==> config.mk <==
export PLATFORM = asap7
export DESIGN_NAME = fifo_wr_arbiter
export DESIGN_NICKNAME = d
export VERILOG_FILES = /design/src/rtl/fifo_pkg.sv /design/src/rtl/fifo_wr_arbiter_rr_pick.sv /design/src/rtl/fifo_wr_arbiter.sv
export SDC_FILE = /design/constraint.sdc
export NUM_CORES = 1
export LEC_CHECK = 0
export ABC_AREA = 0
export BUFFER_PORTS_ARGS = -buffer_cell BUFx3_ASAP7_75t_R
export CORE_MARGIN = 1.5
export CORE_UTILIZATION = 58
export CORNER = BC
export CTS_CLUSTER_DIAMETER = 15
export DETAILED_ROUTE_END_ITERATION = 6
export PLACE_DENSITY = 0.88
export SYNTH_ARGS = -nofsm -noshare
export SYNTH_HDL_FRONTEND = slang
export SYNTH_HIERARCHICAL = 1
export SYNTH_MINIMUM_KEEP_SIZE = 0
export SYNTH_SLANG_ARGS = --single-unit
==> constraint.sdc <==
# times in ps, capacitances in fF
create_clock -name wclk -period 600 [get_ports wclk]
set_clock_uncertainty 20 [all_clocks]
set_input_delay 30 -clock wclk [delete_from_list [all_inputs] [get_ports wclk]]
set_output_delay 30 -clock wclk [all_outputs]
set_load 1 [all_outputs]
==> src/rtl/fifo_pkg.sv <==
// fifo_pkg: shared arbiter state type, burst-counter width helper and Gray/binary conversions for the async FIFO.
package fifo_pkg;
  typedef enum logic [0:0] {ARB, LOCKED} arb_state_e;
  localparam int GW = 16;
  function automatic int bcnt_width(input int maxburst);
    return $clog2(maxburst + 1);
  endfunction
  // Conversions run at a fixed 16-bit width; callers size the result with a cast.
  function automatic logic [GW-1:0] bin2gray(input logic [GW-1:0] b);
    return b ^ (b >> 1);
  endfunction
  function automatic logic [GW-1:0] gray2bin(input logic [GW-1:0] g);
    logic [GW-1:0] b;
    b[GW-1] = g[GW-1];
    for (int i = GW-2; i >= 0; i--) b[i] = b[i+1] ^ g[i];
    return b;
  endfunction
endpackage

==> src/rtl/fifo_wr_arbiter_rr_pick.sv <==
// rr_pick: combinational round-robin selector; the first asserted req at or above ptr (mod N) wins.
module rr_pick #(
  parameter int N  = 4,
  parameter int IW = $clog2(N)
) (
  input  logic [N-1:0]  req,
  input  logic [IW-1:0] ptr,
  output logic [N-1:0]  gnt,
  output logic [IW-1:0] idx
);
  always_comb begin
    gnt = '0;
    idx = '0;
    for (int k = N-1; k >= 0; k--)
      if (req[(int'(ptr) + k) % N]) begin
        idx = IW'((int'(ptr) + k) % N);
        gnt = N'(1) << idx;
      end
  end
endmodule

==> src/rtl/fifo_wr_arbiter.sv <==
// fifo_wr_arbiter: round-robin write-port arbiter with bounded burst lock, write pointer and full flag.
// Optional registered almost-full output wafull when FIFO_WR_AFULL_EN is defined.
module fifo_wr_arbiter
  import fifo_pkg::*;
#(
  parameter int NREQ      = 4,
  parameter int ADDRSIZE  = 6,
  parameter int DSIZE     = 8,
  parameter int MAXBURST  = 8,
  parameter int AFULL_LVL = 4
) (
  input  logic                  wclk,
  input  logic                  wrst_n,
  input  logic [NREQ-1:0]       req,
  input  logic [NREQ-1:0]       lock,
  input  logic [NREQ*DSIZE-1:0] wdata_in,
  input  logic [ADDRSIZE:0]     wq2_rptr,
  output logic [NREQ-1:0]       grant,
  output logic                  wen,
  output logic [ADDRSIZE-1:0]   waddr,
  output logic [DSIZE-1:0]      wdata,
  output logic [ADDRSIZE:0]     wptr,
  output logic                  wfull
`ifdef FIFO_WR_AFULL_EN
  ,
  output logic                  wafull
`endif
);
  localparam int IW = $clog2(NREQ);
  localparam int PW = ADDRSIZE + 1;
  localparam int BW = bcnt_width(MAXBURST);
  arb_state_e state_q, state_d;
  logic [IW-1:0] owner_q, owner_d, rr_q, rr_d, pick_idx;
  logic [BW-1:0] bcnt_q, bcnt_d;
  logic [PW-1:0] wbin_q, wbin_d, wptr_q, wptr_d;
  logic          wfull_q, wfull_d, ready_q;
  logic [NREQ-1:0] elig, pick_gnt;
  function automatic logic [IW-1:0] nxt(input logic [IW-1:0] i);
    return (int'(i) == NREQ-1) ? '0 : i + 1'b1;
  endfunction
  // In LOCKED only the owner is eligible, and only while it still holds lock.
  assign elig = (state_q == LOCKED) ? (req & lock & (NREQ'(1) << owner_q)) : req;
  rr_pick #(.N(NREQ), .IW(IW)) u_pick (
    .req (elig),
    .ptr (rr_q),
    .gnt (pick_gnt),
    .idx (pick_idx)
  );
  always_comb begin
    grant   = (ready_q && !wfull_q) ? pick_gnt : '0;
    wen     = |grant;
    waddr   = wbin_q[ADDRSIZE-1:0];
    wdata   = wdata_in[int'(pick_idx)*DSIZE +: DSIZE];
    wbin_d  = wbin_q + PW'(wen);
    wptr_d  = PW'(bin2gray(GW'(wbin_d)));
    wfull_d = wptr_d == {~wq2_rptr[ADDRSIZE:ADDRSIZE-1], wq2_rptr[ADDRSIZE-2:0]};
    wptr    = wptr_q;
    wfull   = wfull_q;
  end
  always_comb begin
    state_d = state_q;
    owner_d = owner_q;
    bcnt_d  = bcnt_q;
    rr_d    = rr_q;
    if (state_q == ARB) begin
      if (wen && lock[pick_idx] && MAXBURST > 1) begin
        state_d = LOCKED;
        owner_d = pick_idx;
        bcnt_d  = BW'(1);
      end else if (wen) rr_d = nxt(pick_idx);
    end else if (!wfull_q) begin
      // No owner transfer while not full means req or lock dropped.
      bcnt_d = bcnt_q + BW'(wen);
      if (!wen || bcnt_d == BW'(MAXBURST)) begin
        state_d = ARB;
        rr_d    = nxt(owner_q);
        bcnt_d  = '0;
      end
    end
  end
  always_ff @(posedge wclk or negedge wrst_n)
    if (!wrst_n) begin
      state_q <= ARB;
      owner_q <= '0;
      bcnt_q  <= '0;
      rr_q    <= '0;
      wbin_q  <= '0;
      wptr_q  <= '0;
      wfull_q <= 1'b0;
      ready_q <= 1'b0;
    end else begin
      state_q <= state_d;
      owner_q <= owner_d;
      bcnt_q  <= bcnt_d;
      rr_q    <= rr_d;
      wbin_q  <= wbin_d;
      wptr_q  <= wptr_d;
      wfull_q <= wfull_d;
      ready_q <= 1'b1;
    end
`ifdef FIFO_WR_AFULL_EN
  logic [PW-1:0] used;
  logic [PW:0]   free;
  logic          wafull_q;
  always_comb begin
    used   = wbin_d - PW'(gray2bin(GW'(wq2_rptr)));
    free   = ((PW+1)'(1) << ADDRSIZE) - {1'b0, used};
    wafull = wafull_q;
  end
  always_ff @(posedge wclk or negedge wrst_n)
    if (!wrst_n) wafull_q <= 1'b0;
    else         wafull_q <= free <= (PW+1)'(AFULL_LVL);
`endif
endmodule
* Word-level counts from Yosys, hierarchy flattened
Cells that the tools add are included.
Operators by class: equal/unequal tests 7, multiply operators 0, shifts and indexed selects 6, add/sub/neg operators 7, reductions and logical operators 14, bitwise gates (word level) 8, muxes and demuxes 38, $lt $le $gt $ge 5, div/mod/pow operators 0
Operator list (count):
- 2-to-1 mux 4 bit | 10
- indexed part select 32 x 6 -> 8 bit | 1
- 2-to-1 mux 2 bit | 11
- left shift 1 x 2 -> 4 bit (first input constant) | 5
- < comparator 3 x 4 -> 1 bit (second input constant) | 3
- 2-to-1 mux 1 bit | 12
- binary-select mux 1 bit (select 2 bit) | 5
- bitwise AND 4 bit | 2
- adder 7 x 1 -> 7 bit | 1
- == test 7 bit | 1
- XOR 7 x 6 -> 7 bit | 1
- adder 2 x 1 -> 2 bit (second input constant) | 3
- < comparator 2 x 3 -> 1 bit (second input constant) | 2
- OR reduction 2 bit | 3
- adder 2 bit (second input constant) | 2
- adder 4 x 1 -> 4 bit | 1
- == test 2 x 1 -> 1 bit (second input constant) | 2
- == test 4 bit (second input constant) | 1
- inequality test 2 bit (second input constant) | 2
- AND reduction 2 bit | 2
- AND reduction 4 bit | 1
- nonzero test 2 bit | 2
- OR reduction 4 bit | 1
- bitwise AND 1 bit (first input constant) | 3
- 6 further kinds | 8
Storage, ports and cells: memory bits (writable) 0, bits in registers 25, memories kept 0, input bits 49, memory bits (read-only) 0, bits in latches 0

* Logic depth before layout (Yosys ltp)
Gate-level depths: netlist of run 1.
depth after elaboration 18, mapped depth 14, gate-level depth less buffers 14

* Modules after synthesis
The synthesis of run 1 kept the hierarchy.
By module, submodules not included:
- fifo_wr_arbiter | seq. area each 9.098 um2, area an instance 30.472 um2, cells an instance 244, instances 1
- rr_pick | seq. area each 0.000 um2, area an instance 2.756 um2, cells an instance 29, instances 1

* Worst setup path after synthesis of run 1
OpenSTA, ideal clock, no wires.
path kind reg-to-reg, start register owner_q[0], end register wfull_q, in the netlist wfull, path buffers 0, stages on the path, launching flop included 14, data arrival time 324.4 ps, library setup time 14.9 ps, slack 240.7 ps, period minus slack after synthesis 359.3 ps, cell sequence DFFASRHQNx1 INVx1 AND3x1 OA21x2 NOR2x1 AO21x1 AO22x1 AND2x2 OR4x2 AND5x2 OR2x2 XNOR2x2 AND5x1 AND4x2
Between the ends: longest elaborated chain between the ends 15
RTL lines:
- start, declared | line fifo_wr_arbiter.sv:33 | logic [IW-1:0] owner_q, owner_d, rr_q, rr_d, pick_idx;
- start signal, assigned | line fifo_wr_arbiter.sv:93 | owner_q <= owner_d;
- left shift 1 x 2 -> 4 bit * | line fifo_wr_arbiter.sv:42 | assign elig = (state_q == LOCKED) ? (req & lock & (NREQ'(1) << owner_q)) : req;
- bitwise AND 4 bit * | line fifo_wr_arbiter.sv:42
- 2-to-1 mux 4 bit * | line fifo_wr_arbiter.sv:42
- named net elig[1] | line fifo_wr_arbiter.sv:37 | logic [NREQ-1:0] elig, pick_gnt;
- binary-select mux 1 bit (select 2 bit) | line fifo_wr_arbiter_rr_pick.sv:15 | if (req[(int'(ptr) + k) % N]) begin
- 2-to-1 mux 1 bit (implied by the code) (2 in series) | line fifo_wr_arbiter_rr_pick.sv:15
- 2-to-1 mux 4 bit (3 in series) | line fifo_wr_arbiter_rr_pick.sv:15
- 2-to-1 mux 4 bit * | line fifo_wr_arbiter_rr_pick.sv:15
- named net pick_gnt[0] | line fifo_wr_arbiter.sv:37
- 2-to-1 mux 4 bit * | line fifo_wr_arbiter.sv:50 | grant = (ready_q && !wfull_q) ? pick_gnt : '0;
- OR reduction 4 bit * | line fifo_wr_arbiter.sv:51 | wen = |grant;
- adder 7 x 1 -> 7 bit * | line fifo_wr_arbiter.sv:54 | wbin_d = wbin_q + PW'(wen);
- XOR 7 x 6 -> 7 bit * | line fifo_pkg.sv:10 | return b ^ (b >> 1);
- == test 7 bit * | line fifo_wr_arbiter.sv:56 | wfull_d = wptr_d == {~wq2_rptr[ADDRSIZE:ADDRSIZE-1], wq2_rptr[ADDRSIZE-2:0]};
- named net wfull_d | line fifo_wr_arbiter.sv:36 | logic wfull_q, wfull_d, ready_q;
- end signal, assigned | line fifo_wr_arbiter.sv:98 | wfull_q <= wfull_d;
- end, declared | line fifo_wr_arbiter.sv:36
The timed path passes the listed nets; every way through them passes the cells marked *. The select of a mux whose other input is x is not followed. A chain may end at the register's enable or synchronous reset.

* Worst setup path after layout of run 1
start register owner_q[0], end output port wdata[0]
Between the ends: longest elaborated chain between the ends 11
RTL lines:
- left shift 1 x 2 -> 4 bit * | line fifo_wr_arbiter.sv:42
- bitwise AND 4 bit * | line fifo_wr_arbiter.sv:42
- 2-to-1 mux 4 bit * | line fifo_wr_arbiter.sv:42
- named net elig[1] | line fifo_wr_arbiter.sv:37
- binary-select mux 1 bit (select 2 bit) | line fifo_wr_arbiter_rr_pick.sv:15
- 2-to-1 mux 1 bit (implied by the code) (2 in series) | line fifo_wr_arbiter_rr_pick.sv:15
- 2-to-1 mux 2 bit (3 in series) | line fifo_wr_arbiter_rr_pick.sv:15
- 2-to-1 mux 2 bit * | line fifo_wr_arbiter_rr_pick.sv:15
- named net pick_idx[1] | line fifo_wr_arbiter.sv:33
- indexed part select 32 x 6 -> 8 bit * | line fifo_wr_arbiter.sv:53 | wdata = wdata_in[int'(pick_idx)*DSIZE +: DSIZE];
- end, declared | line fifo_wr_arbiter.sv:21 | output logic [DSIZE-1:0] wdata,
Marks and branches as above.

==> flow_metrics.tcl, run 1 <==
set metrics [dict create \
    netlist.area_leader.share_pct 27.4 \
    final.setup.worst_slack_ps 174 \
    cts_tree "built" \
    outcome "complete, but fails checks" \
    worst_pin_slew_ps 107 \
    finalCritPeriodShare_pct 71.1 \
    cts.sinks 24 \
    ant_nets 0 \
    grt_overflow 0 \
    slowest_delay_ps 67 \
    reg2reg_to "bcnt_q[2]$_DFFE_PN0P_" \
    n_fill_cell 320 \
    diodes 0 \
    hpwl_microns 586 \
    synthAdderAreaFrac_pct 0 \
    vias_per_cell 6.69 \
    synthTopCellsByCount "38 x AO21x1, 32 x INVx1, 29 x AND2x2" \
    drt-initial-drc-count 116 \
    ys_warn_count 33 \
    wl_microns 719 \
    worstReg2RegStart "owner_q[0]$_DFFE_PN0P_" \
    hold_buffers 4 \
    syn_area_sq_um 33.2 \
    cts.path.max_buffers 2 \
    dp_slack_ps 212 \
    finalSetupTns_ps 0 \
    powerDensity_nw_per_um2 14300 \
    cp_common_cell "AO21x1" \
    area_growth_pct 25.1 \
    slew_headroom_pct 66.5 \
    wl_per_cell_microns 1.72 \
    drc 0 \
    yosys.area_share.xor_xnor_pct 8.25 \
    first_global_vias 2683 \
    irDropWorstVdd_uv 2940 \
    critPathLaunchType "register" \
    cts-root-buf "BUFx2" \
    worstPathMaxFanout 21 \
    drt_pass1_iterations 3 \
    core_sq_um 54.7 \
    cts_setup_buffers 0 \
    setup_viol 0 \
    crit_start "owner_q[0]$_DFFE_PN0P_" \
    timing.final.hold_violations 1 \
    max_freq_mhz 2350 \
    async_flop_share_pct 100 \
    ys_ff_latch 24 \
    cp.required_ps 550 \
    fp.dieH_microns 10.6 \
    ys_types 41 \
    grt_pass1_wl_microns 1180 \
    synth_compound_area_share_pct 26.9 \
    layout-drive-gt1-share_pct 48.5 \
    ioPinCount 76 \
    synthFlopType "DFFASRHQNx1" \
    reg2reg_slack_ps 201 \
    route.m3.wl_microns 360 \
    fin_crit_ps 426 \
    power_switching_uw 242 \
    vias 2803 \
    start_util_pct 60.7 \
    slew_viol_final 0 \
    numCtsBuffers 3 \
    end_kind "primary output" \
    whs_ps -0.180 \
    p_sw_share_pct 40.8 \
    drt-m2-wl_microns 217 \
    yosys-top-cells-area "DFFASRHQNx1 27%, AO21x1 10%, AND2x2 7.6%" \
    rsz0062_at_grt "no" \
    clkSlewWorstSetupHoldPaths_ps 32 \
    synthSimpleGateAreaFrac_pct 28.0 \
    cts-resized-gates 0 \
    synthCells 273 \
    die_w_microns 10.6 \
    insertion_delay_ps 38 \
    clockPowerShare_pct 4.6 \
    dieArea_sq_um 112 \
    r2r_cells 12 \
    p_comb_share_pct 71.8 \
    dr_wl_m4_microns 78 \
    synth-seq-area-share_pct 27.4 \
    crit_slowest_cell "INVx1" \
    rows 27 \
    total_leakage_power_nw 24.2 \
    track_usage_pct 7.88 \
    seqPwrFrac_pct 23.5 \
    violations "hold timing" \
    worstPathCellList "INVx1 -> AND3x1 -> OA21x2 -> AO21x1 -> AO21x1 -> AOI22x1 -> INVx1 -> AO21x1 -> OR2x2 -> OA21x2 -> BUFx3" \
    path_class "register to primary output" \
    yosysMostFrequentCell "AO21x1" \
    htree_levels 1 \
    yosys.area.top_type "DFFASRHQNx1" \
    nets 415 \
    hold_class "input port to async pin" \
    cap_violations 0 \
    syn_area_per_cell_sq_um 0.122 \
    port_buffers 75 \
    place.gp.congestion 0.563 \
    arrival_ps 376 \
    grt_max_degree 25 \
    synth_comb_area_leader "simple AND/OR/NAND/NOR gates" \
    p_int_uw 351 \
]
## stage by stage
stage                     power (mW)  std cells  utilization [%]  instance area [sq um]  hold WS, ps
after floorplan                0.491        297                -                   34.3        -6.90
after global placement         0.561        411             74.9                   41.0         15.9
after detailed placement       0.565        411             74.9                   41.0         16.0
after CTS                      0.593        419             76.0                   41.6         1.93
after global routing           0.615        419             76.0                   41.6        0.217
final                          0.593        419             76.0                   41.6       -0.180
## registers in the layout (all words and copies together) (netlist names)
| signal | flops |
|---|---|
| wbin_q | 7 |
| state_q | 1 |
| bcnt_q | 4 |
| wfull | 1 |
| owner_q | 2 |
| ready_q | 1 |
| wptr | 6 |
| rr_q | 2 |
## worst max-delay path by stage
stage                     cells after the start  slack [ps]               endpoint
final                                        11         174               wdata[0]
after global routing                         11         159               wdata[0]
after CTS                                    11         178               wdata[0]
after detailed placement                     12         212  bcnt_q[2]$_DFFE_PN0P_
after global placement                       12         216  bcnt_q[1]$_DFFE_PN0P_
after floorplan                              13         241        wfull$_DFF_PN0_
## worst max-delay path, delay by kind of cell (launching register included)
kind	cells	cell delay (ps)
buffers and inverters	3	96
AO/OA/AOI/OAI	6	147
AND/OR/NAND/NOR	2	32
flip-flops	1	57
## power groups by stage
stage	Sequential (mW)	Combinational [mW]	Clock, mW
2_1_floorplan	0.116	0.374	0
6_report	0.139	0.426	0.0275
4_1_cts	0.139	0.427	0.0278
5_1_grt	0.142	0.444	0.0296
3_5_place_dp	0.140	0.425	0
3_3_place_gp	0.140	0.421	0
## layout make-up
| type | count | area [sq um] | area share, % |
|---|---|---|---|
| Sequential cell | 24 | 9.10 | 21.9 |
| Inverter | 36 | 1.66 | 4.00 |
| Clock buffer | 3 | 0.219 | 0.526 |
| Tie cell | 25 | 1.09 | 2.63 |
| Tap cell | 54 | 1.57 | 3.79 |
| Timing Repair Buffer | 79 | 6.85 | 16.5 |
| Clock inverter | 1 | 0.0729 | 0.175 |
| Multi-Input combinational cell | 197 | 21.0 | 50.5 |
## layer usage
metal	vias up	GRT usage (%)	part of all wire [%]
M7	-	0	0
M6	0	0	0
M5	0	3.34	8.6
M4	59	2.72	11
M3	218	16.5	50
M2	1429	15.7	30
M1	1097	-	-
## kinds of logic after synthesis
| logic type | Yosys count |
|---|---|
| compound gates | 84 |
| xor+xnor | 17 |
| buf+inv | 51 |
| flops | 24 |
| other cells | 1 |
| simple gates | 96 |
## layout by cell type, fill, tap and decap left out, types with 8 or more instances in the layout
| master | instances |
|---|---|
| BUFx3 | 75 |
| AO21x1 | 38 |
| INVx1 | 32 |
| AND2x2 | 29 |
| TIEHIx1 | 25 |
| DFFASRHQNx1 | 24 |
| OA21x2 | 22 |
| XNOR2x2 | 14 |
| AND3x1 | 13 |
| OR2x2 | 11 |
| NAND2x1 | 9 |
| OR3x1 | 8 |
No activity file was read; power rests on OpenSTA's default activity.
==> inputs of run 2 (changes only) <==
--- a/config.mk
+++ b/config.mk
@@ -8,11 +8,11 @@
 export ABC_AREA = 0
 export BUFFER_PORTS_ARGS = -buffer_cell BUFx3_ASAP7_75t_R
 export CORE_MARGIN = 1.5
-export CORE_UTILIZATION = 58
+export CORE_UTILIZATION = 54
 export CORNER = BC
 export CTS_CLUSTER_DIAMETER = 15
 export DETAILED_ROUTE_END_ITERATION = 6
-export PLACE_DENSITY = 0.88
+export PLACE_DENSITY = 0.83
 export SYNTH_ARGS = -nofsm -noshare
 export SYNTH_HDL_FRONTEND = slang
 export SYNTH_HIERARCHICAL = 1
==> constraint.sdc (replaced) <==
# times in ps, capacitances in fF
create_clock -name wclk -period 420 [get_ports wclk]
set_clock_uncertainty 20 [all_clocks]
set_input_delay 21 -clock wclk [delete_from_list [all_inputs] [get_ports wclk]]
set_output_delay 21 -clock wclk [all_outputs]
set_load 1 [all_outputs]
==> run 2 against run 1 <==
The run now ends clean. Final cell count grew 0.95%. Die area grew 5.3%. Non-clock buffer count grew 2. Global-route usage shrank 0.63 points. First-iteration DRC count shrank 32%. Flip-flop and latch count is the same. Sequential share of layout area shrank 0.17 points. Critical endpoint is now wfull$_DFF_PN0_. Highest routed layer unchanged.
==> flow_metrics.tcl, run 2 (same netlist as run 1, synthesis figures left out) <==
set metrics [dict create \
    fp.dieH_microns 10.8 \
    path_class "register to register" \
    end_kind "register" \
    fin_total_pwr_uw 854 \
    fin_area_sq_um 41.9 \
    n_fill_cell 350 \
    area_growth_pct 26.1 \
    max_freq_mhz 2510 \
    cts_tree "built" \
    cts_setup_buffers 0 \
    cts-root-buf "BUFx2" \
    clockPowerShare_pct 5.4 \
    hold_class "input port to async pin" \
    dr_wl_m4_microns 99 \
    dp_slack_ps 43.1 \
    fin_cells 423 \
    critPathLaunchType "register" \
    final_common_cell "BUFx3" \
    layout-drive-gt1-share_pct 48.8 \
    final_cell_mix "76 x BUFx3, 38 x AO21x1, 32 x INVx1, 29 x AND2x2, 25 x TIEHIx1" \
    slew_headroom_pct 68.1 \
    slew_viol_final 0 \
    total_leakage_power_nw 24.4 \
    worstPathMaxFanout 10 \
    largest_register_ffs 7 \
    cp.required_ps 424 \
    wl_per_cell_microns 1.69 \
    place_inst 414 \
    cts.sinks 24 \
    timing.final.hold_violations 0 \
    place.gp.congestion 0.587 \
    setup_viol 0 \
    cts.path.max_buffers 2 \
    ant_nets 0 \
    wl_microns 715 \
    route.m3.wl_microns 327 \
    finalCritPeriodShare_pct 94.8 \
    p_int_uw 511 \
    hpwl_microns 593 \
    grt_max_degree 25 \
    whs_ps 1.17 \
    cap_violations 0 \
    vias 2802 \
    finalSetupTns_ps 0 \
    vias_per_cell 6.62 \
    rows 28 \
    start_util_pct 56.1 \
    port_buffers 75 \
    powerDensity_nw_per_um2 20400 \
    clkSlewWorstSetupHoldPaths_ps 30 \
    arrival_ps 402 \
    p_comb_share_pct 71.5 \
    diodes 0 \
    track_usage_pct 7.25 \
    p_sw_share_pct 40.2 \
    rsz0062_at_grt "no" \
    ioPinCount 76 \
    die_w_microns 10.8 \
    outcome "completed" \
    placed_area_sq_um 41.1 \
    dieArea_sq_um 118 \
    crit_start "owner_q[0]$_DFFE_PN0P_" \
    nets 417 \
    drc 0 \
    utilization_pct 70.8 \
    drt-initial-drc-count 79 \
    worst_pin_slew_ps 102 \
    drt-m2-wl_microns 238 \
    fin_crit_ps 398 \
    htree_levels 1 \
    top_register "wbin_q" \
    power_switching_uw 343 \
    core_sq_um 59.2 \
    first_global_vias 2562 \
    grt_pass1_wl_microns 1160 \
    irDropWorstVdd_uv 4430 \
    final.setup.worst_slack_ps 21.9 \
    drt_pass1_iterations 4 \
    insertion_delay_ps 37 \
    grt_overflow 0 \
    seqPwrFrac_pct 23.1 \
    worstReg2RegStart "owner_q[0]$_DFFE_PN0P_" \
    numCtsBuffers 3 \
]
run 2: changes by cell type in the layout (fill, tap and decap cells not counted):
cell / previous run / this run
BUFx3: 75 / 76
INVx3: 1 / 0
BUFx8: 0 / 1
BUFx2: 7 / 8
run 2: repair_timing:
item                                   in CTS  in global routing
endpoints found under the hold margin      25                  0
hold buffers                                5                  0
resized for setup                           0                  0
run 2: layer usage:
metal | GRT usage, % | up-vias | part of all wire, %
M5 | 3.26 | 0 | 6.9
M7 | 0 | - | 0
M2 | 15.1 | 1436 | 33
M4 | 3.49 | 41 | 14
M1 | - | 1102 | -
M6 | 0 | 0 | 0
M3 | 13.7 | 223 | 46
run 2: worst max-delay path, stage by stage (launching register included):
cell,delay (ps)
DFFASRHQNx1,57
INVx1,18
AND3x1,19
OA21x2,23
NOR2x1,13
AO21x1,17
AO22x1,18
AND2x2,15
OR4x2,35
NAND3x2,26
OR5x1,40
XNOR2x1,21
AO221x1,24
BUFx2,13
AND4x2,25
run 2: power by group through the flow:
stage                     Combinational (mW)  Clock (mW)  Sequential [mW]
after floorplan                        0.535           0            0.166
after global placement                 0.606           0            0.199
after detailed placement               0.609           0            0.201
after CTS                              0.613      0.0470            0.198
after global routing                   0.637      0.0491            0.202
final                                  0.611      0.0460            0.198
run 2: cell type report:
type | instances | area (sq um) | share of cell area (%)
Clock buffer | 4 | 0.394 | 0.939
Inverter | 36 | 1.66 | 3.97
Multi-Input combinational cell | 197 | 21.0 | 50.1
Sequential cell | 24 | 9.10 | 21.7
Tap cell | 56 | 1.63 | 3.90
Tie cell | 25 | 1.09 | 2.61
Timing Repair Buffer | 81 | 7.01 | 16.7
run 2: path summary, 6_finish.rpt:
path	end	slack, ps	cells after the start
worst max-delay path	wfull$_DFF_PN0_	22	14
worst min-delay path	wbin_q[6]$_DFF_PN0_	1	4
worst max register to register	wfull$_DFF_PN0_	22	14
worst min register to register	bcnt_q[3]$_DFFE_PN0P_	26	2
max in group asynchronous	wbin_q[5]$_DFF_PN0_	355	4
min in group wclk	wfull$_DFF_PN0_	5	4
==> inputs of run 3 (changes only) <==
--- a/config.mk
+++ b/config.mk
@@ -8,11 +8,12 @@
 export ABC_AREA = 0
 export BUFFER_PORTS_ARGS = -buffer_cell BUFx3_ASAP7_75t_R
 export CORE_MARGIN = 1.5
-export CORE_UTILIZATION = 54
+export CORE_UTILIZATION = 55
 export CORNER = BC
+export CTS_BUF_LIST = BUFx8_ASAP7_75t_R
 export CTS_CLUSTER_DIAMETER = 15
 export DETAILED_ROUTE_END_ITERATION = 6
-export PLACE_DENSITY = 0.83
+export PLACE_DENSITY = 0.84
 export SYNTH_ARGS = -nofsm -noshare
 export SYNTH_HDL_FRONTEND = slang
 export SYNTH_HIERARCHICAL = 1
==> run 3 against run 2 <==
Utilization is 1.3 points higher. Sequential share of layout area shrank 0.11 points. Die area decreased by 1.3%.
==> flow_metrics.tcl, run 3 (same netlist as run 1, synthesis figures left out) <==
set metrics [dict create \
    final_cell_mix "76 x BUFx3, 38 x AO21x1, 32 x INVx1, 29 x AND2x2, 25 x TIEHIx1" \
    final_common_cell "BUFx3" \
    outcome "completed" \
    finalSetupTns_ps 0 \
    final.setup.worst_slack_ps 28.4 \
    r2r_cells 14 \
    powerDensity_nw_per_um2 20700 \
    hpwl_microns 586 \
    clkSlewWorstSetupHoldPaths_ps 14 \
    p_comb_share_pct 70.1 \
    slowest_delay_ps 52 \
    track_usage_pct 7.49 \
    wl_microns 717 \
    port_buffers 75 \
    layout-drive-gt1-share_pct 48.8 \
    crit_family "simple AND/OR/NAND/NOR gates" \
    fin_crit_ps 392 \
    ioPinCount 76 \
    worstPathCellList "INVx1 -> AND3x1 -> OA21x2 -> NOR2x1 -> AO21x1 -> AO22x1 -> AND2x2 -> OR4x2 -> NAND3x2 -> OR5x1 -> XNOR2x1 -> AO221x1 -> BUFx2 -> AND4x2" \
    area_growth_pct 26.7 \
    cts-root-buf "BUFx8" \
    dp_slack_ps 44.1 \
    drc 0 \
    core_sq_um 58.4 \
    max_freq_mhz 2550 \
    power_switching_uw 347 \
    p_int_uw 525 \
    worstSetupPathDepth 14 \
    route.m3.wl_microns 317 \
    worst_pin_slew_ps 103 \
    rows 28 \
    crit_buf_inv 2 \
    first_global_vias 2539 \
    fp.dieH_microns 10.8 \
    wl_per_cell_microns 1.70 \
    timing.final.hold_violations 0 \
    drt-m2-wl_microns 233 \
    cts-resized-gates 0 \
    cts.path.max_buffers 2 \
    irDropWorstVdd_uv 4710 \
    finalCritPeriodShare_pct 93.2 \
    worstPathMaxFanout 10 \
    nets 417 \
    htree_levels 1 \
    rsz0062_at_grt "no" \
    drt_pass1_iterations 3 \
    dr_wl_m4_microns 107 \
    clockPowerShare_pct 7.2 \
    insertion_delay_ps 35 \
    hold_buffers 5 \
    end_kind "register" \
    start_util_pct 56.9 \
    place.gp.congestion 0.582 \
    numCtsBuffers 3 \
    drt-initial-drc-count 48 \
    vias 2783 \
    slew_viol_final 0 \
    cp.required_ps 422 \
    hold_class "input port to register" \
    grt_pass1_wl_microns 1130 \
    top_register "wbin_q" \
    cap_violations 0 \
    path_class "register to register" \
    arrival_ps 394 \
    whs_ps 7.19 \
    ant_nets 0 \
    seqPwrFrac_pct 22.7 \
    cts.sinks 24 \
    critPathLaunchType "register" \
    largest_register_ffs 7 \
    fin_total_pwr_uw 873 \
    cts_tree "built" \
    die_w_microns 10.8 \
    grt_overflow 0 \
    dieArea_sq_um 116 \
    crit_slowest_cell "DFFASRHQNx1" \
    vias_per_cell 6.58 \
    grt_max_degree 25 \
    diodes 0 \
    cts_setup_buffers 0 \
    p_sw_share_pct 39.8 \
    setup_viol 0 \
    total_leakage_power_nw 24.6 \
    slew_headroom_pct 67.8 \
    whs_path_depth 4 \
]
==> run 3: cell count changes in the layout (fill, tap and decap cells not counted) <==
cell / previous run / this run
INVx3: 0 / 1
BUFx8: 1 / 3
BUFx2: 8 / 5
==> run 3: final timing paths <==
| check | start | slack, ps | end |
|---|---|---|---|
| worst max-delay path | owner_q[0]$_DFFE_PN0P_ | 28 | wfull$_DFF_PN0_ |
| worst min-delay path | wq2_rptr[6] | 7 | wfull$_DFF_PN0_ |
| worst max register to register | owner_q[0]$_DFFE_PN0P_ | 28 | wfull$_DFF_PN0_ |
| worst min register to register | bcnt_q[3]$_DFFE_PN0P_ | 25 | bcnt_q[3]$_DFFE_PN0P_ |
| max in group asynchronous | wrst_n | 353 | bcnt_q[3]$_DFFE_PN0P_ |
| min in group asynchronous | wrst_n | 8 | wbin_q[3]$_DFF_PN0_ |
==> run 3: per-layer routing <==
layer / global-route usage, % / vias up / share of wire (%)
M1: - / 1102 / -
M2: 15.5 / 1426 / 32
M3: 13.9 / 213 / 44
M4: 3.99 / 42 / 15
M5: 3.47 / 0 / 7.9
M6: 0 / 0 / 0
M7: 0 / - / 0
==> run 3: area by class of cell <==
type / instances / area (sq um)
Clock buffer: 3 / 0.525
Inverter: 36 / 1.66
Multi-Input combinational cell: 197 / 21.0
Sequential cell: 24 / 9.10
Timing Repair Buffer: 81 / 7.01
Tie cell: 25 / 1.09
Fill cell: 343 / 16.3
Tap cell: 56 / 1.63
Clock inverter: 1 / 0.0729
==> run 3: worst register-to-register path: stages, from the launching register on <==
cell and delay (ps):
DFFASRHQNx1 52, INVx1 17, AND3x1 20, OA21x2 24
NOR2x1 14, AO21x1 17, AO22x1 18, AND2x2 15
OR4x2 35, NAND3x2 26, OR5x1 40, XNOR2x1 21
AO221x1 24, BUFx2 13, AND4x2 25
==> run 3: per-stage QoR <==
step           instances  util (%)  instance area, sq um
3_5_place_dp         414      70.5                  41.1
6_report             423      72.1                  42.1
2_1_floorplan        297         -                  34.3
3_3_place_gp         414      70.5                  41.1
4_1_cts              423      72.1                  42.1
5_1_grt              423      72.1                  42.1
==> run 3: power groups by stage <==
| stage | combinational [mW] | clock, mW | sequential, mW |
|---|---|---|---|
| after CTS | 0.613 | 0.0637 | 0.198 |
| after floorplan | 0.535 | 0 | 0.166 |
| after detailed placement | 0.609 | 0 | 0.200 |
| after global placement | 0.606 | 0 | 0.199 |
| final | 0.611 | 0.0629 | 0.198 |
| after global routing | 0.638 | 0.0656 | 0.202 |
